### src/rtl/counter_if.sv
// counter_if: up/down/mode request lines into the counter and its volume result back out.
//   up, down, mode : requests, driven by the master
//   volume         : current count, driven by the slave
interface counter_if #(parameter int WIDTH = 4);
  logic up;
  logic down;
  logic mode;
  logic [WIDTH-1:0] volume;
  modport master(output up, down, mode, input volume);
  modport slave(input up, down, mode, output volume);
endinterface

### src/rtl/counter.sv
// counter: up/down volume counter with selectable saturating or wrap-around behaviour.
//   clk     : rising-edge clock
//   n_reset : synchronous active-high reset, clears volume to 0
//   bus     : counter_if slave (up, down, mode in; volume out, registered)
module counter #(parameter int WIDTH = 4) (
  input logic clk,
  input logic n_reset,
  counter_if.slave bus
);
  localparam logic [WIDTH-1:0] MAXV = '1;
  logic [WIDTH-1:0] vol, nxt;
  logic inc, dec;
  // Boundaries are found by explicit compares, so the +1/-1 never aliases past MAXV or 0.
  always_comb begin
    inc = bus.up & ~bus.down;
    dec = bus.down & ~bus.up;
    nxt = inc ? ((vol == MAXV) ? (bus.mode ? '0 : MAXV) : vol + 1'b1) :
          dec ? ((vol == '0) ? (bus.mode ? MAXV : '0) : vol - 1'b1) : vol;
  end
  always_ff @(posedge clk) begin
    if (n_reset) vol <= '0;
    else vol <= nxt;
  end
  assign bus.volume = vol;
endmodule

### src/flat_wrapper.sv
// flat-port wrapper written by rule: the top's interface ports become plain ports
module counter_flat 
#(parameter int WIDTH = 4)
  (clk, n_reset, bus_up, bus_down, bus_mode, bus_volume);
  counter_if #(.WIDTH(WIDTH)) bus_i ();
  input logic clk;
  input logic n_reset;
  input wire logic [$bits(bus_i.up)-1:0] bus_up;
  input wire logic [$bits(bus_i.down)-1:0] bus_down;
  input wire logic [$bits(bus_i.mode)-1:0] bus_mode;
  output wire logic [$bits(bus_i.volume)-1:0] bus_volume;
  assign bus_i.up = bus_up;
  assign bus_i.down = bus_down;
  assign bus_i.mode = bus_mode;
  assign bus_volume = bus_i.volume;
  counter #(.WIDTH(WIDTH)) u_core (.clk(clk), .n_reset(n_reset), .bus(bus_i));
endmodule
### config.mk
export PLATFORM = asap7
export DESIGN_NAME = counter_flat
export DESIGN_NICKNAME = d
export VERILOG_FILES = /design/src/rtl/counter_if.sv /design/src/rtl/counter.sv /design/src/flat_wrapper.sv
export SDC_FILE = /design/constraint.sdc
export NUM_CORES = 1
export LEC_CHECK = 0
export ABC_CLOCK_PERIOD_IN_PS = 310
export BUFFER_PORTS_ARGS = -buffer_cell BUFx2_ASAP7_75t_R
export CORE_UTILIZATION = 30
export CORNER = BC
export DETAILED_ROUTE_END_ITERATION = 16
export GPL_ROUTABILITY_DRIVEN = 0
export PLACE_DENSITY = 0.49
export SETUP_SLACK_MARGIN = 15.0
export SYNTH_ARGS = -nofsm -noshare
export SYNTH_HDL_FRONTEND = slang
export SYNTH_SLANG_ARGS = --single-unit
export TNS_END_PERCENT = 50
### constraint.sdc
# times in ps, capacitances in fF
create_clock -name clk -period 310 [get_ports clk]
set_input_delay 62 -clock clk [delete_from_list [all_inputs] [get_ports clk]]
set_output_delay 62 -clock clk [all_outputs]
set_load 0.5 [all_outputs]
==> metrics.yaml, run 1 <==
status: "completed"
drive_gt1_share_pct: 43.10
drt_iter0_markers: 10
largest_reg_flops: 4
synth_commonest_cells: "INVx1 (5), NAND2x1 (5), DFFHQNx1 (4)"
ios: 9
dpl_cell_area_um2: 6.867
async_flop_share_pct: 0
totalWireLength_um: 97
final_area_um2: 7.086
cts_made_buffers: 3
whs_ps: 47.05
setup_viol: 0
nets: 65
areaGrowthSynthToFinish_pct: 19.41
rsz0062_at_grt: "no"
reg2reg_slack_ps: 154
track_usage_pct: 3.117
syn_nets: 57
die-area_um2: 41.56
utilization_pct: 37.50
crit_start: "u_core.bus.volume[0]$_SDFFE_PP0P_"
die_w_um: 6.447
relSlewSlack_pct: 82.00
diodes: 0
clock_path_buffers: 2
cap_violations: 0
seqPwrFrac_pct: 38.6
hpwl_um: 83.30
drv_slew: 0
grt_start_max_net_pins: 9
grt_pass1_vias: 444
syn_inst: 52
htree_num_levels: 1
pwr_density_cell_nw_per_um2: 10020
synth_area_leader_cell: "DFFHQNx1"
synth_flop_cell: "DFFHQNx1"
postCtsHoldBufs: 0
setup-tns-final_ps: 0
initial_core_util_pct: 31.40
hold_violations: 0
viasPerCell: 4.678
peakVddDrop_mv: 1.788
p_switching_w: 0.00002272
drc: 0
required_ps: 248
timing.rr.end: "u_core.bus.volume[0]$_SDFFE_PP0P_"
min_period_ps: 178.9
p_int_w: 0.00004828
mappedNetlistArea_um2: 5.934
fp-row-count: 16
synth_seq_cells: 4
yosys_warnings: 1
hold_class: "primary input to flip-flop"
synthTopCellsByArea: "DFFHQNx1 (20%), NAND2x1 (7.4%), OA211x2 (5.9%)"
nFillCells: 113
p_leak_nw: 4.152
grt_overflow: 0
wl_per_cell_um: 1.078
cts_resized: 0
critPathMaxFanout: 8
core-area_um2: 18.90
power_w: 0.00007100
cts.clk_slew.worst_paths_ps: 7
power_frac_comb_pct: 33.4
crit_type: "flip-flop to primary output"
finalCritPeriodShare_pct: 57.70
worst_pin_slew_ps: 57.59
ys_seq_area_share_pct: 19.66
cp-end-kind: "primary output"
cts_root_buffer: "BUFx2"
p_clk_share_pct: 28.0
endpoint: "bus_volume[0]"
worstPathArrival_ps: 117
cts_tree: "built"
vias: 421
clk_latency_ps: 25
r2r_start: "u_core.bus.volume[0]$_SDFFE_PP0P_"
r2r_cells: 4
antenna_left: 0
io_buffers: 8
fmax_mhz: 5590
p_sw_share_pct: 32.00
dr.pass1.iters: 3
cts.sinks: 4
syn_area_per_cell_um2: 0.1141
grt_pass1_wl_um: 165
cts_setup_buffers: 0
fp.dieH_um: 6.447
fin_worst_skew_ps: 0.6488
start_kind: "flip-flop"
synth.distinct_cells: 27
yosysTopAreaCellShare_pct: 19.66
==> power by group through the flow <==
| stage | combinational, W | sequential [W] | clock [W] |
|---|---|---|---|
| after floorplan | 0.0000268 | 0.0000234 | 0 |
| after global placement | 0.0000239 | 0.0000278 | 0 |
| after detailed placement | 0.0000237 | 0.0000277 | 0 |
| after CTS | 0.0000237 | 0.0000274 | 0.0000202 |
| after global routing | 0.0000248 | 0.0000277 | 0.0000209 |
| final | 0.0000237 | 0.0000274 | 0.0000199 |
==> per-stage QoR <==
step / std cells / worst slack [ps]
3_5_place_dp: 87 / 142.7
3_3_place_gp: 87 / 141.0
2_1_floorplan: 52 / 151.5
6_report: 90 / 131.1
4_1_cts: 90 / 130.1
5_1_grt: 90 / 126.2
==> routing by layer <==
metal | global-route usage [%] | up-vias | wire length, um
M1 | - | 190 | -
M5 | 2.795 | 0 | 7
M4 | 0.5051 | 7 | 4
M2 | 5.909 | 211 | 38
M7 | 0 | - | 0
M3 | 6.126 | 13 | 47
M6 | 0 | 0 | 0
==> logic make-up after synthesis <==
kind of cell	synth area share, %
simple gates	32.43
compound gates	25.80
buf+inv	16.46
flops	19.66
xor+xnor	5.651
==> worst max-delay path, cell delays in order (launching register included) <==
cell      delay [ps]
DFFHQNx1          58
INVx2             16
BUFx2             17
==> placed cells by master (no fill, tap or decap) <==
cell type,n
AO32x1,2
OR4x2,1
AO21x1,2
OR2x6,1
XNOR2x2,1
OAI21x1,1
DFFHQNx1,4
AND4x2,1
INVx2,3
AND2x2,2
OA21x2,1
OR2x2,1
XNOR2x1,1
AOI211x1,1
AOI21x1,2
NOR2x1,1
INVx1,5
OA211x2,3
OR4x1,1
AND3x1,3
BUFx2,11
AO221x1,1
OR3x1,3
NAND2x1,5
AND4x1,1
==> worst min path at each step <==
stage	from	endpoint	slack (ps)	cells past startpoint
after global placement	u_core.bus.volume[2]$_SDFFE_PP0P_	u_core.bus.volume[2]$_SDFFE_PP0P_	63	2
after CTS	n_reset	u_core.bus.volume[1]$_SDFFE_PP0P_	47	2
after floorplan	n_reset	u_core.bus.volume[1]$_SDFFE_PP0P_	57	1
after detailed placement	u_core.bus.volume[2]$_SDFFE_PP0P_	u_core.bus.volume[2]$_SDFFE_PP0P_	62	2
after global routing	n_reset	u_core.bus.volume[1]$_SDFFE_PP0P_	47	2
final	n_reset	u_core.bus.volume[1]$_SDFFE_PP0P_	47	2
==> layout make-up <==
class / count / area [um^2] / area share, %
clock buffers: 3 / 0.2187 / 3.086
well taps: 32 / 0.9331 / 13.17
multi-input cells: 35 / 3.791 / 53.50
repair buffers: 8 / 0.5832 / 8.230
inverters: 8 / 0.3937 / 5.556
flip-flops and latches: 4 / 1.166 / 16.46
No activity file was read; power rests on OpenSTA's default activity.
==> run 2, diff against run 1 <==
- ABC_CLOCK_PERIOD_IN_PS: 310 -> 170
- clock period: 310 -> 170 ps (I/O delays scaled with it)
==> run 2 against run 1 <==
Net effect:
- clock power grew 97%
- first-iteration DRC count fell by 70%
- worst hold slack got worse by 30 ps
- via count rose by 15%
- register-to-register slack worse by 130 ps
- sequential cell count is the same
- power grew 93%
- clock skew increased by 0.32 ps
- critical path depth did not move
- cell count rose by 4.4%
- setup slack got worse by 110 ps
- core utilization increased by 1.9 points
==> metrics.yaml, run 2 (same netlist as run 1, synthesis figures left out) <==
status: "completed"
pwr_density_cell_nw_per_um2: 18470  # +84%
clock_path_buffers: 2  # unchanged
track_usage_pct: 3.799  # +0.68 points
cp-end-kind: "primary output"
vias: 485  # +15%
final_common_cell: "BUFx2"
crit_type: "flip-flop to primary output"
peakVddDrop_mv: 3.296  # +84%
viasPerCell: 5.160  # +10%
drc: 0  # unchanged
setup_viol: 0  # unchanged
io_buffers: 8  # unchanged
multi_input_area_um2: 3.791  # unchanged
p_leak_nw: 4.583  # +10%
postCtsHoldBufs: 0  # unchanged
dr.pass1.iters: 4  # +1
power_w: 0.0001373  # +93%
start_kind: "flip-flop"
fp-row-count: 16  # unchanged
grt_pass1_wl_um: 197  # +19%
p_int_w: 0.00009183  # +90%
grt_start_max_net_pins: 9  # unchanged
hold_violations: 0  # unchanged
seqPwrFrac_pct: 33.6  # -5.0 points
finalCritPeriodShare_pct: 88.67
die-area_um2: 41.56  # unchanged
hpwl_um: 95.40  # +15%
worstPathArrival_ps: 117  # about the same
crit_slowest_cell: "DFFHQNx1"
clk_latency_ps: 26  # about the same
wl_per_cell_um: 1.213  # +13%
critPathBufInv: 2  # unchanged
path_cells: "INVx2 > BUFx2"
p_clk_share_pct: 28.6  # +0.6 points
fmax_mhz: 6634
p_sw_share_pct: 33.12  # +1.1 points
grt_pass1_vias: 484  # +9.0%
layout_common_cells: "BUFx2 (11), INVx1 (5), NAND2x1 (5)"
hold_class: "primary input to flip-flop"
rsz0062_at_grt: "no"
cts.clk_slew.worst_paths_ps: 8  # about the same
cts_tree: "built"
min_period_ps: 150.7
drt_iter0_markers: 3  # -7
drive_gt1_share_pct: 46.77  # +3.7 points
initial_core_util_pct: 31.40  # unchanged
ios: 9  # unchanged
fp.dieH_um: 6.447  # unchanged
required_ps: 136  # -112 ps
seqCellArea_um2: 1.166  # unchanged
cts_root_buffer: "BUFx2"
core-area_um2: 18.90  # unchanged
setup-tns-final_ps: 0  # unchanged
nets: 69  # +6.2%
htree_num_levels: 1  # unchanged
relSlewSlack_pct: 83.45  # +1.5 points
cts.sinks: 4  # unchanged
fin_worst_skew_ps: 0.9678  # +0.3189 ps
die_w_um: 6.447  # unchanged
slowest_delay_ps: 57  # about the same
cap_violations: 0  # unchanged
diodes: 0  # unchanged
cts_setup_buffers: 0  # unchanged
cts_resized: 0  # unchanged
antenna_left: 0  # unchanged
worst_pin_slew_ps: 52.95  # -4.643 ps
grt_overflow: 0  # unchanged
utilization_pct: 39.35  # +1.9 points
critPathMaxFanout: 8  # unchanged
critPathTopFamily: "flip-flops"
cts_made_buffers: 3  # unchanged
nFillCells: 114  # +0.88%
totalWireLength_um: 114  # +18%
areaGrowthSynthToFinish_pct: 25.31
p_switching_w: 0.00004547  # +100%
largest_reg_flops: 4  # unchanged
power_frac_comb_pct: 37.8  # +4.4 points
drv_slew: 0  # unchanged
-- run 2: changes by cell type in the layout (fill, tap and decap cells not counted) --
cell	previous run	this run
BUFx3	0	4
-- run 2: final timing paths --
path                                      from  slack [ps]                                 to  cells past startpoint
max          u_core.bus.volume[2]$_SDFFE_PP0P_          19                      bus_volume[2]                      2
min                                    n_reset          18  u_core.bus.volume[1]$_SDFFE_PP0P_                      2
max reg2reg  u_core.bus.volume[2]$_SDFFE_PP0P_          25  u_core.bus.volume[0]$_SDFFE_PP0P_                      4
min reg2reg  u_core.bus.volume[2]$_SDFFE_PP0P_          62  u_core.bus.volume[2]$_SDFFE_PP0P_                      2
-- run 2: worst register-to-register path: stages, from the launching register on --
cell	delay (ps)
DFFHQNx1	57
OR3x1	21
NOR2x1	10
OR4x1	26
OA211x2	27
-- run 2: power by group through the flow --
stage | Combinational, W | Sequential (W) | Clock [W]
finish | 0.0000519 | 0.0000462 | 0.0000392
global route | 0.0000542 | 0.0000466 | 0.0000406
CTS | 0.0000521 | 0.0000462 | 0.0000392
detailed placement | 0.0000519 | 0.0000469 | 0
global placement | 0.0000525 | 0.0000470 | 0
floorplan | 0.0000488 | 0.0000426 | 0
-- run 2: cell type report --
type	instances	share of cell area, %
clock buffers	3	2.941
inverters	8	5.294
multi-input cells	35	50.98
flip-flops and latches	4	15.69
well taps	32	12.55
repair buffers	12	12.55
-- run 2: through the flow --
step / setup slack (ps) / cell area, um^2 / cells / hold WS (ps)
after floorplan: 28.83 / 5.934 / 52 / 29.26
final: 19.27 / 7.436 / 94 / 17.53
after detailed placement: 21.74 / 7.217 / 91 / 44.77
after global routing: 15.93 / 7.436 / 94 / 17.35
after global placement: 22.51 / 7.217 / 91 / 44.85
after CTS: 19.49 / 7.436 / 94 / 17.21
-- run 2: routing by layer --
layer  up-vias  wire (um)  GRT usage (%)
M3          31         55          7.044
M6           0          0              0
M2         246         42          7.513
M4          10          9          1.010
M1         198          -              -
M5           0          8          3.209
M7           -          0              0
==> run 3, diff against run 2 <==
- PLACE_DENSITY: 0.49 -> 0.6
==> run 3 against run 2 <==
Net effect:
- combinational power increased by 2%
- worst hold slack improved by 0.85 ps
- clock skew decreased by 0.15 ps
- global-route usage about the same
- critical path depth unchanged
- critical endpoint unchanged
- largest cell class unchanged
==> metrics.yaml, run 3 (same netlist as run 1, synthesis figures left out) <==
power_frac_comb_pct: 38.8  # +1.0 points
grt_pass1_vias: 446  # -7.9%
drt-m2-wl_um: 42  # unchanged
worst_pin_slew_ps: 52.36  # -0.5828 ps
cts.sinks: 4  # unchanged
seqCellArea_um2: 1.166  # unchanged
utilization_pct: 39.35  # unchanged
initial_core_util_pct: 31.40  # unchanged
core-area_um2: 18.90  # unchanged
nFillCells: 101  # -11%
crit_type: "flip-flop to primary output"
setup-tns-final_ps: 0  # unchanged
wl_m4_um: 13  # +44%
hold_violations: 0  # unchanged
setup_viol: 0  # unchanged
clk_latency_ps: 25  # about the same
place_ws_ps: 21.33  # -0.4041 ps
worstPathArrival_ps: 116  # about the same
relSlewSlack_pct: 83.64  # +0.18 points
worstHoldStart: "n_reset"
diodes: 0  # unchanged
drive_gt1_share_pct: 46.77  # unchanged
final_common_cell: "BUFx2"
dr.pass1.iters: 2  # -2
cts_resized: 0  # unchanged
die_w_um: 6.447  # unchanged
dr_wl_m3_um: 53  # -3.6%
endpoint: "bus_volume[2]"
critPathMaxFanout: 8  # unchanged
wl_per_cell_um: 1.213  # unchanged
fp-row-count: 16  # unchanged
io_buffers: 8  # unchanged
seqPwrFrac_pct: 33.5  # about the same
min_period_ps: 149.8  # -0.8855 ps
drt_iter0_markers: 19  # +16
setup_ws_ps: 20.15  # +0.8855 ps
grt_overflow: 0  # unchanged
fin_worst_skew_ps: 0.8129  # -0.1549 ps
grt_pass1_wl_um: 185  # -6.1%
fmax_mhz: 6673  # +0.59%
vias: 487  # +0.41%
postCtsHoldBufs: 0  # unchanged
drc: 0  # unchanged
required_ps: 136  # about the same
cts_root_buffer: "BUFx2"
layout_common_cells: "BUFx2 (11), INVx1 (5), NAND2x1 (5)"
cts_setup_buffers: 0  # unchanged
cts_tree: "built"
p_int_w: 0.00009183  # about the same
rsz0062_at_grt: "no"
cap_violations: 0  # unchanged
htree_num_levels: 1  # unchanged
timing.rr.end: "u_core.bus.volume[0]$_SDFFE_PP0P_"
r2r_cells: 4  # unchanged
drv_slew: 0  # unchanged
p_switching_w: 0.00004413  # -3.0%
finalCritPeriodShare_pct: 88.15  # -0.52 points
nets: 69  # unchanged
fp.dieH_um: 6.447  # unchanged
ios: 9  # unchanged
p_leak_nw: 4.583  # unchanged
multi_input_area_um2: 3.791  # unchanged
status: "completed"
dpl_cell_area_um2: 7.130  # -1.2%
track_usage_pct: 3.785  # -0.014 points
start_kind: "flip-flop"
hold_class: "primary input to flip-flop"
crit_start: "u_core.bus.volume[2]$_SDFFE_PP0P_"
grt_start_max_net_pins: 9  # unchanged
cts.clk_slew.worst_paths_ps: 7  # about the same
pwr_density_cell_nw_per_um2: 18290  # -0.98%
r2r_start: "u_core.bus.volume[2]$_SDFFE_PP0P_"
cp-end-kind: "primary output"
largest_reg_flops: 4  # unchanged
cts_made_buffers: 3  # unchanged
p_sw_share_pct: 32.46  # -0.66 points
p_clk_share_pct: 27.8  # -0.8 points
viasPerCell: 5.181  # +0.41%
antenna_left: 0  # unchanged
peakVddDrop_mv: 4.290  # +30%
totalWireLength_um: 114  # unchanged
final_area_um2: 7.436  # unchanged
reg2reg_slack_ps: 25  # about the same
hpwl_um: 92.40  # -3.1%
clock_path_buffers: 2  # unchanged
areaGrowthSynthToFinish_pct: 25.31  # unchanged
die-area_um2: 41.56  # unchanged
whs_ps: 18.38  # +0.8493 ps
[run 3: cell counts in the layout (fill, tap and decap cells not counted)]
Identical to the previous run, type by type.
[run 3: cell type report]
type	instances	area share, %
clock buffer	3	2.941
inverter	8	5.294
tap	32	12.55
timing repair buffer	12	12.55
sequential	4	15.69
multi-input combinational	35	50.98
[run 3: routing by layer]
layer,vias to the layer above,part of all wire [%],global-route usage (%)
M3,24,46,6.126
M4,6,11,3.333
M5,0,4.4,1.449
M1,198,-,-
M6,0,0,0
M2,259,37,8.004
M7,-,0,0
[run 3: worst min path at each step]
stage	endpoint	cells past startpoint
finish	u_core.bus.volume[1]$_SDFFE_PP0P_	2
global route	u_core.bus.volume[1]$_SDFFE_PP0P_	2
CTS	u_core.bus.volume[1]$_SDFFE_PP0P_	2
detailed placement	u_core.bus.volume[1]$_SDFFE_PP0P_	2
global placement	u_core.bus.volume[1]$_SDFFE_PP0P_	2
floorplan	u_core.bus.volume[1]$_SDFFE_PP0P_	1
[run 3: power by group through the flow]
stage               sequential, W  combinational [W]  clock [W]
global placement        0.0000472          0.0000503          0
floorplan               0.0000426          0.0000488          0
finish                  0.0000455          0.0000527  0.0000378
detailed placement      0.0000471          0.0000500          0
global route            0.0000457          0.0000550  0.0000400
CTS                     0.0000465          0.0000501  0.0000389
[run 3: stage by stage]
stage / cells / power [W]
after floorplan: 52 / 0.00009147
after global placement: 90 / 0.00009749
after detailed placement: 90 / 0.00009707
after CTS: 93 / 0.0001355
after global routing: 94 / 0.0001408
final: 94 / 0.0001360
[run 3: worst max-delay path, cell delays in order (launching register included)]
cell and delay (ps):
DFFHQNx1 57, INVx2 16, BUFx2 17
